==> src/rtl/threshold_scan_ctrl_pkg.sv <==
// Shared types and constants for the threshold scan controller.
package threshold_scan_ctrl_pkg;

    localparam int PACK_W_DEF = 8;
    localparam int CNT_W_DEF  = 17;

    typedef enum logic [1:0] {
        ST_IDLE,
        ST_SCAN,
        ST_FLUSH,
        ST_DONE
    } scan_state_e;

    localparam logic [2:0] STAGE_COARSE = 3'd1;
    localparam logic [2:0] STAGE_FINE   = 3'd3;
    localparam logic [2:0] STAGE_PEAK   = 3'd4;
    localparam logic [2:0] STAGE_TRACK  = 3'd5;

endpackage

==> src/rtl/threshold_scan_ctrl_packer.sv <==
// Packs comparator result bits LSB-first into PACK_W-bit words and holds
// each completed word in an output register until the consumer takes it.
module result_packer #(
    parameter int PACK_W = 8
) (
    input  logic                        clk,
    input  logic                        rst_n,
    input  logic                        clr,
    input  logic                        bit_vld,
    input  logic                        bit_in,
    input  logic                        flush,
    input  logic                        out_ready,
    output logic [$clog2(PACK_W+1)-1:0] bit_cnt,
    output logic                        out_valid,
    output logic [PACK_W-1:0]           out_data
);
    localparam int BW = $clog2(PACK_W + 1);
    localparam logic [BW-1:0] LAST = BW'(PACK_W - 1);

    logic [PACK_W-1:0] shreg_q, shreg_d, word;
    logic [BW-1:0]     cnt_q, cnt_d;
    logic              vld_q, vld_d;
    logic [PACK_W-1:0] dat_q, dat_d;

    always_comb begin
        word = shreg_q;
        for (int i = 0; i < PACK_W; i++)
            if (cnt_q == BW'(i)) word[i] = bit_in;

        shreg_d = shreg_q;
        cnt_d   = cnt_q;
        vld_d   = vld_q;
        dat_d   = dat_q;

        if (vld_q && out_ready) vld_d = 1'b0;

        // The controller throttles intake so a completing word always
        // finds the output register empty or draining.
        if (bit_vld) begin
            if (cnt_q == LAST) begin
                vld_d   = 1'b1;
                dat_d   = word;
                shreg_d = '0;
                cnt_d   = '0;
            end else begin
                shreg_d = word;
                cnt_d   = cnt_q + BW'(1);
            end
        end else if (flush && cnt_q != '0 && (!vld_q || out_ready)) begin
            vld_d   = 1'b1;
            dat_d   = shreg_q;
            shreg_d = '0;
            cnt_d   = '0;
        end

        if (clr) begin
            shreg_d = '0;
            cnt_d   = '0;
            vld_d   = 1'b0;
            dat_d   = '0;
        end
    end

    always_ff @(posedge clk or negedge rst_n) begin
        if (!rst_n) begin
            shreg_q <= '0;
            cnt_q   <= '0;
            vld_q   <= 1'b0;
            dat_q   <= '0;
        end else begin
            shreg_q <= shreg_d;
            cnt_q   <= cnt_d;
            vld_q   <= vld_d;
            dat_q   <= dat_d;
        end
    end

    assign bit_cnt   = cnt_q;
    assign out_valid = vld_q;
    assign out_data  = dat_q;

endmodule

==> src/rtl/threshold_scan_ctrl.sv <==
// Frame controller: streams STFT magnitudes to an external comparator,
// collects its registered result bits and emits them as packed words.
module threshold_scan_ctrl
    import threshold_scan_ctrl_pkg::*;
#(
    parameter int IL        = 10,
    parameter int CNT_W     = CNT_W_DEF,
    parameter int FRAME_LEN = 16384,
    parameter int PACK_W    = PACK_W_DEF
) (
    input  logic              iCLK,
    input  logic              iRSTn,
    input  logic              iSTART,
    input  logic [2:0]        iSTAGE,
    input  logic              iABORT,
    input  logic              iVALID,
    input  logic [IL-1:0]     iDATA,
    output logic              oREADY,
    output logic              oCMP_EN,
    output logic [IL-1:0]     oCMP_DATA,
    output logic [CNT_W-1:0]  oCNT,
    output logic [2:0]        oSTAGE,
    output logic              oCMP_CLR,
    input  logic              iBIT,
    output logic              oWVALID,
    output logic [PACK_W-1:0] oWDATA,
    input  logic              iWREADY,
    output logic              oBUSY,
    output logic              oDONE
);
    localparam int BW = $clog2(PACK_W + 1);
    localparam logic [CNT_W-1:0] LAST_BIN   = CNT_W'(FRAME_LEN - 1);
    localparam logic [BW:0]      STALL_PEND = (BW + 1)'(PACK_W - 1);

    scan_state_e      state_q, state_d;
    logic [CNT_W-1:0] cnt_q, cnt_d;
    logic [2:0]       stage_q, stage_d;
    logic             inflight_q, inflight_d;
    logic             clr_q, clr_d;
    logic             busy_q, busy_d;
    logic             done_q, done_d;

    logic             ready, accept, wvalid;
    logic             pk_clr, pk_flush;
    logic [BW-1:0]    pk_cnt;
    logic [BW:0]      pend;

    // Bits already packed plus the one still in the comparator pipe.
    assign pend   = {1'b0, pk_cnt} + {{BW{1'b0}}, inflight_q};
    assign ready  = (state_q == ST_SCAN) && !iABORT &&
                    !(pend == STALL_PEND && wvalid && !iWREADY);
    assign accept = iVALID && ready;

    assign pk_clr   = iABORT || (state_q == ST_IDLE && iSTART);
    assign pk_flush = (state_q == ST_FLUSH) && !inflight_q;

    result_packer #(.PACK_W(PACK_W)) u_packer (
        .clk       (iCLK),
        .rst_n     (iRSTn),
        .clr       (pk_clr),
        .bit_vld   (inflight_q),
        .bit_in    (iBIT),
        .flush     (pk_flush),
        .out_ready (iWREADY),
        .bit_cnt   (pk_cnt),
        .out_valid (wvalid),
        .out_data  (oWDATA)
    );

    always_comb begin
        state_d    = state_q;
        cnt_d      = cnt_q;
        stage_d    = stage_q;
        inflight_d = accept;
        clr_d      = 1'b0;

        unique case (state_q)
            ST_IDLE: begin
                if (iSTART) begin
                    state_d = ST_SCAN;
                    stage_d = iSTAGE;
                    cnt_d   = '0;
                    clr_d   = 1'b1;
                end
            end
            ST_SCAN: begin
                if (accept) begin
                    if (cnt_q == LAST_BIN) state_d = ST_FLUSH;
                    else                   cnt_d   = cnt_q + CNT_W'(1);
                end
            end
            ST_FLUSH: begin
                if (!inflight_q && pk_cnt == '0 && (!wvalid || iWREADY))
                    state_d = ST_DONE;
            end
            ST_DONE: state_d = ST_IDLE;
        endcase

        if (iABORT) begin
            state_d    = ST_IDLE;
            cnt_d      = '0;
            inflight_d = 1'b0;
            clr_d      = 1'b1;
        end

        busy_d = (state_d != ST_IDLE);
        done_d = (state_d == ST_DONE);
    end

    always_ff @(posedge iCLK or negedge iRSTn) begin
        if (!iRSTn) begin
            state_q    <= ST_IDLE;
            cnt_q      <= '0;
            stage_q    <= '0;
            inflight_q <= 1'b0;
            clr_q      <= 1'b0;
            busy_q     <= 1'b0;
            done_q     <= 1'b0;
        end else begin
            state_q    <= state_d;
            cnt_q      <= cnt_d;
            stage_q    <= stage_d;
            inflight_q <= inflight_d;
            clr_q      <= clr_d;
            busy_q     <= busy_d;
            done_q     <= done_d;
        end
    end

    assign oREADY    = ready;
    assign oCMP_EN   = accept;
    assign oCMP_DATA = accept ? iDATA : '0;
    assign oCNT      = cnt_q;
    assign oSTAGE    = stage_q;
    assign oCMP_CLR  = clr_q;
    assign oWVALID   = wvalid;
    assign oBUSY     = busy_q;
    assign oDONE     = done_q;

endmodule

==> config.mk <==
export PLATFORM = ihp-sg13g2
export DESIGN_NAME = threshold_scan_ctrl
export DESIGN_NICKNAME = d
export VERILOG_FILES = /design/src/rtl/threshold_scan_ctrl_pkg.sv /design/src/rtl/threshold_scan_ctrl_packer.sv /design/src/rtl/threshold_scan_ctrl.sv
export SDC_FILE = /design/constraint.sdc
export NUM_CORES = 1
export LEC_CHECK = 0
export ABC_AREA = 1
export BUFFER_PORTS_ARGS = -buffer_cell sg13g2_buf_4
export CAP_MARGIN = 20
export CORE_ASPECT_RATIO = 0.6
export CORE_UTILIZATION = 40
export CTS_CLUSTER_DIAMETER = 200
export DETAILED_ROUTE_END_ITERATION = 8
export MAX_ROUTING_LAYER = Metal4
export PLACE_DENSITY = 0.64
export SYNTH_ARGS = -nofsm -noshare
export SYNTH_HDL_FRONTEND = slang
export SYNTH_SLANG_ARGS = --single-unit
==> constraint.sdc <==
create_clock -name iCLK -period 1.7 [get_ports iCLK]
set_input_delay 0.51 -clock iCLK [delete_from_list [all_inputs] [get_ports iCLK]]
set_output_delay 0.51 -clock iCLK [all_outputs]
set_load 0.01 [all_outputs]
==> impl_metrics.env, run 1 <==
export IMPL_critPathKind="reg -> reg"
export IMPL_post_drt_via_cell_ratio=5.355
export IMPL_yosysUniqueCellTypes=24
export IMPL_synthFlopType="dfrbpq_1"
export IMPL_die_y_um=118.9
export IMPL_slew_headroom_pct=87.72
export IMPL_powerDensity_nw_per_um2=385.4
export IMPL_fp_coreArea_um2=11050
export IMPL_cp_start_kind="flip-flop"
export IMPL_postRouteAntennaNets=0
export IMPL_slew_violations=0
export IMPL_rows=21
export IMPL_worst_ep_arrival_time_ns=1.72
export IMPL_grt_pass1_vias=2575
export IMPL_ys_seq_area_share_pct=49.07
export IMPL_tritoncts="done"
export IMPL_tightest_slew_ns=0.3079
export IMPL_setup_viol_count_final=0
export IMPL_grt_max_degree=9
export IMPL_die_width_um=174.8
export IMPL_worst_path_buf_inv=7
export IMPL_via_count=2415
export IMPL_worstPathCellList="nand2_2 > nor3_2 > nand4_1 > nor3_2 > nand3_1 > buf_1 > buf_1 > buf_1 > buf_1 > buf_1 > buf_1 > inv_1 > nor2_1 > nor3_1 > nand2_2 > nand2_2"
export IMPL_post_route_min_period_ns=1.661
export IMPL_track_usage_pct=8.995
export IMPL_irDropWorstVdd_mv=9.542
export IMPL_final_common_cell="buf_4"
export IMPL_synth_nets=341
export IMPL_place_port_buffers=63
export IMPL_ios=64
export IMPL_min_period_over_period_pct=97.68
export IMPL_diodes=0
export IMPL_place_congestion=0.7363
export IMPL_fin_total_pwr_w=0.002437
export IMPL_leakagePower_nw=335.0
export IMPL_clk_path_buf_depth=2
export IMPL_postSynthCellCount=321
export IMPL_hold_viol=0
export IMPL_area_growth_pct=34.76
export IMPL_taps=0
export IMPL_cts_sinks=47
export IMPL_rsz0062_at_grt="true"
export IMPL_dr_pass1_iters=4
export IMPL_grt_pass1_wl_um=15340
export IMPL_drv_cap=0
export IMPL_start_util_pct=42.46
export IMPL_nFillCells=629
export IMPL_drv_fanout=0
export IMPL_post_route_util_pct=57.23
export IMPL_hold_class="reg -> reg"
export IMPL_yosys_warnings=1
export IMPL_clk_pin_slew_ns=0.03
export IMPL_drc=0
export IMPL_wl_per_cell_um=21.69
export IMPL_clk_latency_ns=0.17
export IMPL_crit_path_frequent_cell="buf_1"
export IMPL_drive_above_1_share_pct=31.93
export IMPL_wl_um=9784
export IMPL_max_freq_mhz=602.2
export IMPL_outcome="complete, no violations"
export IMPL_critPathMaxStageDelay_ns=0.19
export IMPL_drt_iter0_drc=91
export IMPL_synth_area_um2=4692
export IMPL_synth_seq_cells=47
export IMPL_fin_skew_ns=0.002287
export IMPL_cts_buffers=9
export IMPL_cp_top_family="simple AND/OR/NAND/NOR gates"
export IMPL_dieArea_um2=20790
export IMPL_layout_common_cells="buf_4 (65), buf_1 (50), dfrbpq_1 (46)"
export IMPL_critPathMaxFanout=3
export IMPL_antenna_found_initial=0
export IMPL_grt_overflow_total=0
export IMPL_cp_data_required_time_ns=1.76
export IMPL_cpMaxStageDelayCell="dfrbpq_2"
export IMPL_fin_nets=472
export IMPL_syn_avg_cell_area_um2=14.62
export IMPL_place_hpwl_um=7656
export IMPL_h_tree_depth=3
export IMPL_critPathCaptureType="flip-flop"
export IMPL_finalSetupTns_ns=0
export IMPL_cts_root_buf="buf_8"
registers in the layout, summed over array words and instances (netlist names):
register,flops
oCNT,17
u_packer.out_data,8
u_packer.bit_cnt,4
oSTAGE,3
oBUSY,1
oCMP_CLR,1
inflight_q,1
u_packer.shreg_q,8
oDONE,1
state_q,2
u_packer.out_valid,1
final cells by class:
| class | count | area [um^2] | share of cell area [%] |
|---|---|---|---|
| inverter | 43 | 237.7 | 3.759 |
| timing repair buffer | 128 | 1482 | 23.44 |
| clock inverter | 1 | 5.443 | 0.08608 |
| clock buffer | 9 | 212.3 | 3.357 |
| sequential | 47 | 2304 | 36.44 |
| multi-input combinational | 223 | 2081 | 32.91 |
worst min-delay path, cell delays in order (launching register included):
cell and delay (ns):
dfrbpq_1 0.17, inv_1 0.04, nor2_1 0.03
cell usage after synthesis (2+ instances only):
cell	n	share of area [%]
mux2_1	3	1.2
nand2b_1	5	0.97
o21ai_1	21	4.1
nand4_1	2	0.46
buf_1	5	0.77
nand3_1	17	3.3
nand2_2	33	7.7
a22oi_1	7	1.6
buf_8	2	1.0
inv_1	42	4.9
nand2_1	43	6.7
nor3_1	15	2.9
dfrbpq_1	47	49
nor3_2	4	1.4
nor2_1	41	6.3
a21oi_1	13	2.5
nor2b_1	14	2.7
through the flow:
step	setup slack, ns	instance area [um^2]	hold slack [ns]	std cells
finish	0.03945	6323	0.2772	451
detailed placement	-0.002589	5857	0.2742	419
global placement	0.02262	5857	0.2743	419
floorplan	0.02417	4697	0.2562	321
CTS	0.007177	6080	0.2838	429
global route	-0.1046	6323	0.3137	451
per-layer routing:
metal	global-route usage (%)	wire length [um]	vias up
Metal2	13.15	4480	1067
Metal4	0	73	0
Metal5	-	0	-
Metal3	12.60	5230	21
Metal1	-	-	1327
cells by family (layout without fill, tap and decap cells):
kind of cell	Yosys count	after routing	synth area share, %
simple gates	177	177	33.18
compound gates	42	42	8.502
xor+xnor	1	1	0.3094
mux	3	3	1.160
flops	47	47	49.07
buf+inv	51	181	7.773
what timing repair did:
item	in CTS	in global routing
pin swaps	0	15
setup endpoints to repair	2	31
gates resized for setup	2	22
setup buffers	0	22
hold buffers	0	0
power breakdown:
group          switching [W]  internal [W]
Combinational       0.000112      0.000115
Clock               0.000274      0.000391
Sequential         0.0000120       0.00153
path summary, 6_finish.rpt:
kind / from / to / slack [ns] / depth (start not counted)
setup / recovery: oCNT[0] / oCNT[11] / 0.04 / 16
hold / removal: u_packer.shreg_q[7] / u_packer.shreg_q[7] / 0.28 / 2
setup reg to reg: oCNT[0] / oCNT[11] / 0.04 / 16
hold reg to reg: u_packer.shreg_q[7] / u_packer.shreg_q[7] / 0.28 / 2
max in group asynchronous: iRSTn / u_packer.shreg_q[1] / 0.72 / 3
min in group asynchronous: iRSTn / oCNT[11] / 0.53 / 1
No activity file was read; power rests on OpenSTA's default activity.
==> run 2, diff against run 1 <==
CORE_UTILIZATION = 45   (was 40)
PLACE_DENSITY = 0.71   (was 0.64)
==> impl_metrics.env, run 2 (synthesized netlist as in run 1, its figures left out) <==
export IMPL_outcome="complete, but fails checks"
export IMPL_violations="negative setup slack"
export IMPL_ctsHoldBuffers=0
export IMPL_worst_path_buf_inv=8
export IMPL_cp_data_required_time_ns=1.82
export IMPL_worstPathCellList="nand2_2 > nor3_2 > nand4_1 > nor3_2 > buf_2 > nand4_1 > buf_2 > buf_1 > buf_1 > buf_1 > buf_1 > buf_1 > inv_1 > nor2_1 > nor3_1 > nand2_2 > nand2_2"
export IMPL_cts_sinks=47
export IMPL_die_y_um=114.1
export IMPL_drv_cap=0
export IMPL_critPathKind="reg -> reg"
export IMPL_final_common_cell="buf_4"
export IMPL_grt_overflow_total=0
export IMPL_critPathMaxStageDelay_ns=0.19
export IMPL_drive_above_1_share_pct=32.35
export IMPL_cp_top_family="simple AND/OR/NAND/NOR gates"
export IMPL_diodes=0
export IMPL_dieArea_um2=19030
export IMPL_hold_viol=0
export IMPL_h_tree_depth=3
export IMPL_taps=0
export IMPL_clk_latency_ns=0.24
export IMPL_grt_pass1_vias=2540
export IMPL_fin_total_pwr_w=0.002198
export IMPL_slew_violations=0
export IMPL_critPathMaxFanout=4
export IMPL_fin_ws_ns=-0.01477
export IMPL_post_route_min_period_ns=1.715
export IMPL_cts_buffers=9
export IMPL_cp_start_kind="flip-flop"
export IMPL_cts_root_buf="buf_4"
export IMPL_place_congestion=0.7526
export IMPL_layout_common_cells="buf_4 (74), dfrbpq_1 (45), buf_1 (42)"
export IMPL_drt_iter0_drc=117
export IMPL_grt_max_degree=9
export IMPL_postRouteAntennaNets=0
export IMPL_max_freq_mhz=583.2
export IMPL_wl_per_cell_um=21.87
export IMPL_leakagePower_nw=271.7
export IMPL_place_hpwl_um=7620
export IMPL_post_drt_via_cell_ratio=5.536
export IMPL_min_period_over_period_pct=100.9
export IMPL_fin_nets=463
export IMPL_dr_pass1_iters=4
export IMPL_tritoncts="done"
export IMPL_rsz0062_at_grt="true"
export IMPL_die_width_um=166.8
export IMPL_ios=64
export IMPL_area_growth_pct=32.10
export IMPL_track_usage_pct=10.10
export IMPL_worst_ep_arrival_time_ns=1.84
export IMPL_hold_class="reg -> reg"
export IMPL_clk_pin_slew_ns=0.05
export IMPL_drc=0
export IMPL_wl_um=9668
export IMPL_critPathCaptureType="flip-flop"
export IMPL_via_count=2447
export IMPL_tightest_slew_ns=0.2628
export IMPL_fin_skew_ns=0.009147
export IMPL_slew_headroom_pct=89.52
export IMPL_start_util_pct=47.19
export IMPL_antenna_found_initial=0
export IMPL_place_port_buffers=63
export IMPL_grt_pass1_wl_um=15250
export IMPL_largest_reg_flops=17
export IMPL_cpMaxStageDelayCell="dfrbpq_1"
export IMPL_drv_fanout=0
export IMPL_clk_path_buf_depth=2
export IMPL_irDropWorstVdd_mv=3.198
export IMPL_crit_path_frequent_cell="buf_1"
export IMPL_setup_viol_count_final=2
export IMPL_fp_coreArea_um2=9943
export IMPL_rows=20
export IMPL_powerDensity_nw_per_um2=354.6
export IMPL_whs_ns=0.2826
==> run 2: cell types whose count changed in the layout (fill, tap and decap cells not counted) <==
| cell | previous run | this run |
|---|---|---|
| dfrbpq_1 | 46 | 45 |
| nor2b_2 | 1 | 2 |
| nand2_1 | 32 | 37 |
| buf_1 | 50 | 42 |
| buf_4 | 65 | 74 |
| dfrbpq_2 | 1 | 2 |
| nor2b_1 | 13 | 12 |
| inv_2 | 2 | 4 |
| inv_1 | 42 | 40 |
| buf_8 | 13 | 6 |
| nor2_1 | 39 | 38 |
| nand2_2 | 44 | 39 |
| nor2_2 | 2 | 3 |
| buf_2 | 9 | 6 |
==> run 2: what timing repair did <==
action	CTS	global route
setup buffers	0	15
hold endpoints to repair	0	0
gates resized for setup	2	20
pin swaps	0	5
setup endpoints to repair	11	31
==> run 2: final timing paths <==
path	endpoint	depth (start not counted)	slack, ns	startpoint
hold / removal	u_packer.shreg_q[7]	2	0.28	u_packer.shreg_q[7]
setup reg to reg	oCNT[12]	17	-0.01	oCNT[0]
max in group asynchronous	oCMP_CLR	3	0.86	iRSTn
hold reg to reg	u_packer.shreg_q[7]	2	0.28	u_packer.shreg_q[7]
setup / recovery	oCNT[12]	17	-0.01	oCNT[0]
min in group asynchronous	oCNT[0]	1	0.49	iRSTn
==> run 2: report_power, final <==
group	internal [W]	switching, W	total [W]
logic	0.000113	0.000109	0.000222
registers	0.00153	0.0000125	0.00154
clock network	0.000196	0.000240	0.000436
total	0.00184	0.000362	0.00220
==> run 2: worst reg2reg max path, stage delays in order, from the launching register on <==
cell and delay (ns):
dfrbpq_1 0.19, nand2_2 0.07, nor3_2 0.08, nand4_1 0.18, nor3_2 0.14, buf_2 0.12
nand4_1 0.10, buf_2 0.11, buf_1 0.07, buf_1 0.07, buf_1 0.06, buf_1 0.06
buf_1 0.06, inv_1 0.04, nor2_1 0.03, nor3_1 0.11, nand2_2 0.08, nand2_2 0.03
==> run 2: layout make-up <==
cell class                      instances  area (um^2)
Sequential cell                        47         2306
Fill cell                             550         3745
Clock inverter                          1        5.443
Inverter                               43        241.3
Clock buffer                            9        130.6
Multi-Input combinational cell        223         2070
Timing Repair Buffer                  119         1444
==> run 2: per-layer routing <==
metal	up-vias	track usage, %	wire length, um
Metal1	1302	-	-
Metal2	1109	15.36	4368
Metal3	36	13.53	5146
Metal4	0	0	153
Metal5	-	-	0
==> run 2: metrics by stage <==
step	TNS [ns]	area, um^2	worst slack [ns]	utilization, %	cells
floorplan	0	4697	0.02417	-	321
global placement	0	5871	0.04199	59.05	417
detailed placement	0	5871	0.02511	59.05	417
CTS	0	6015	0.02096	60.49	427
global route	-3.108	6198	-0.1819	62.34	442
finish	-0.01492	6198	-0.01477	62.34	442
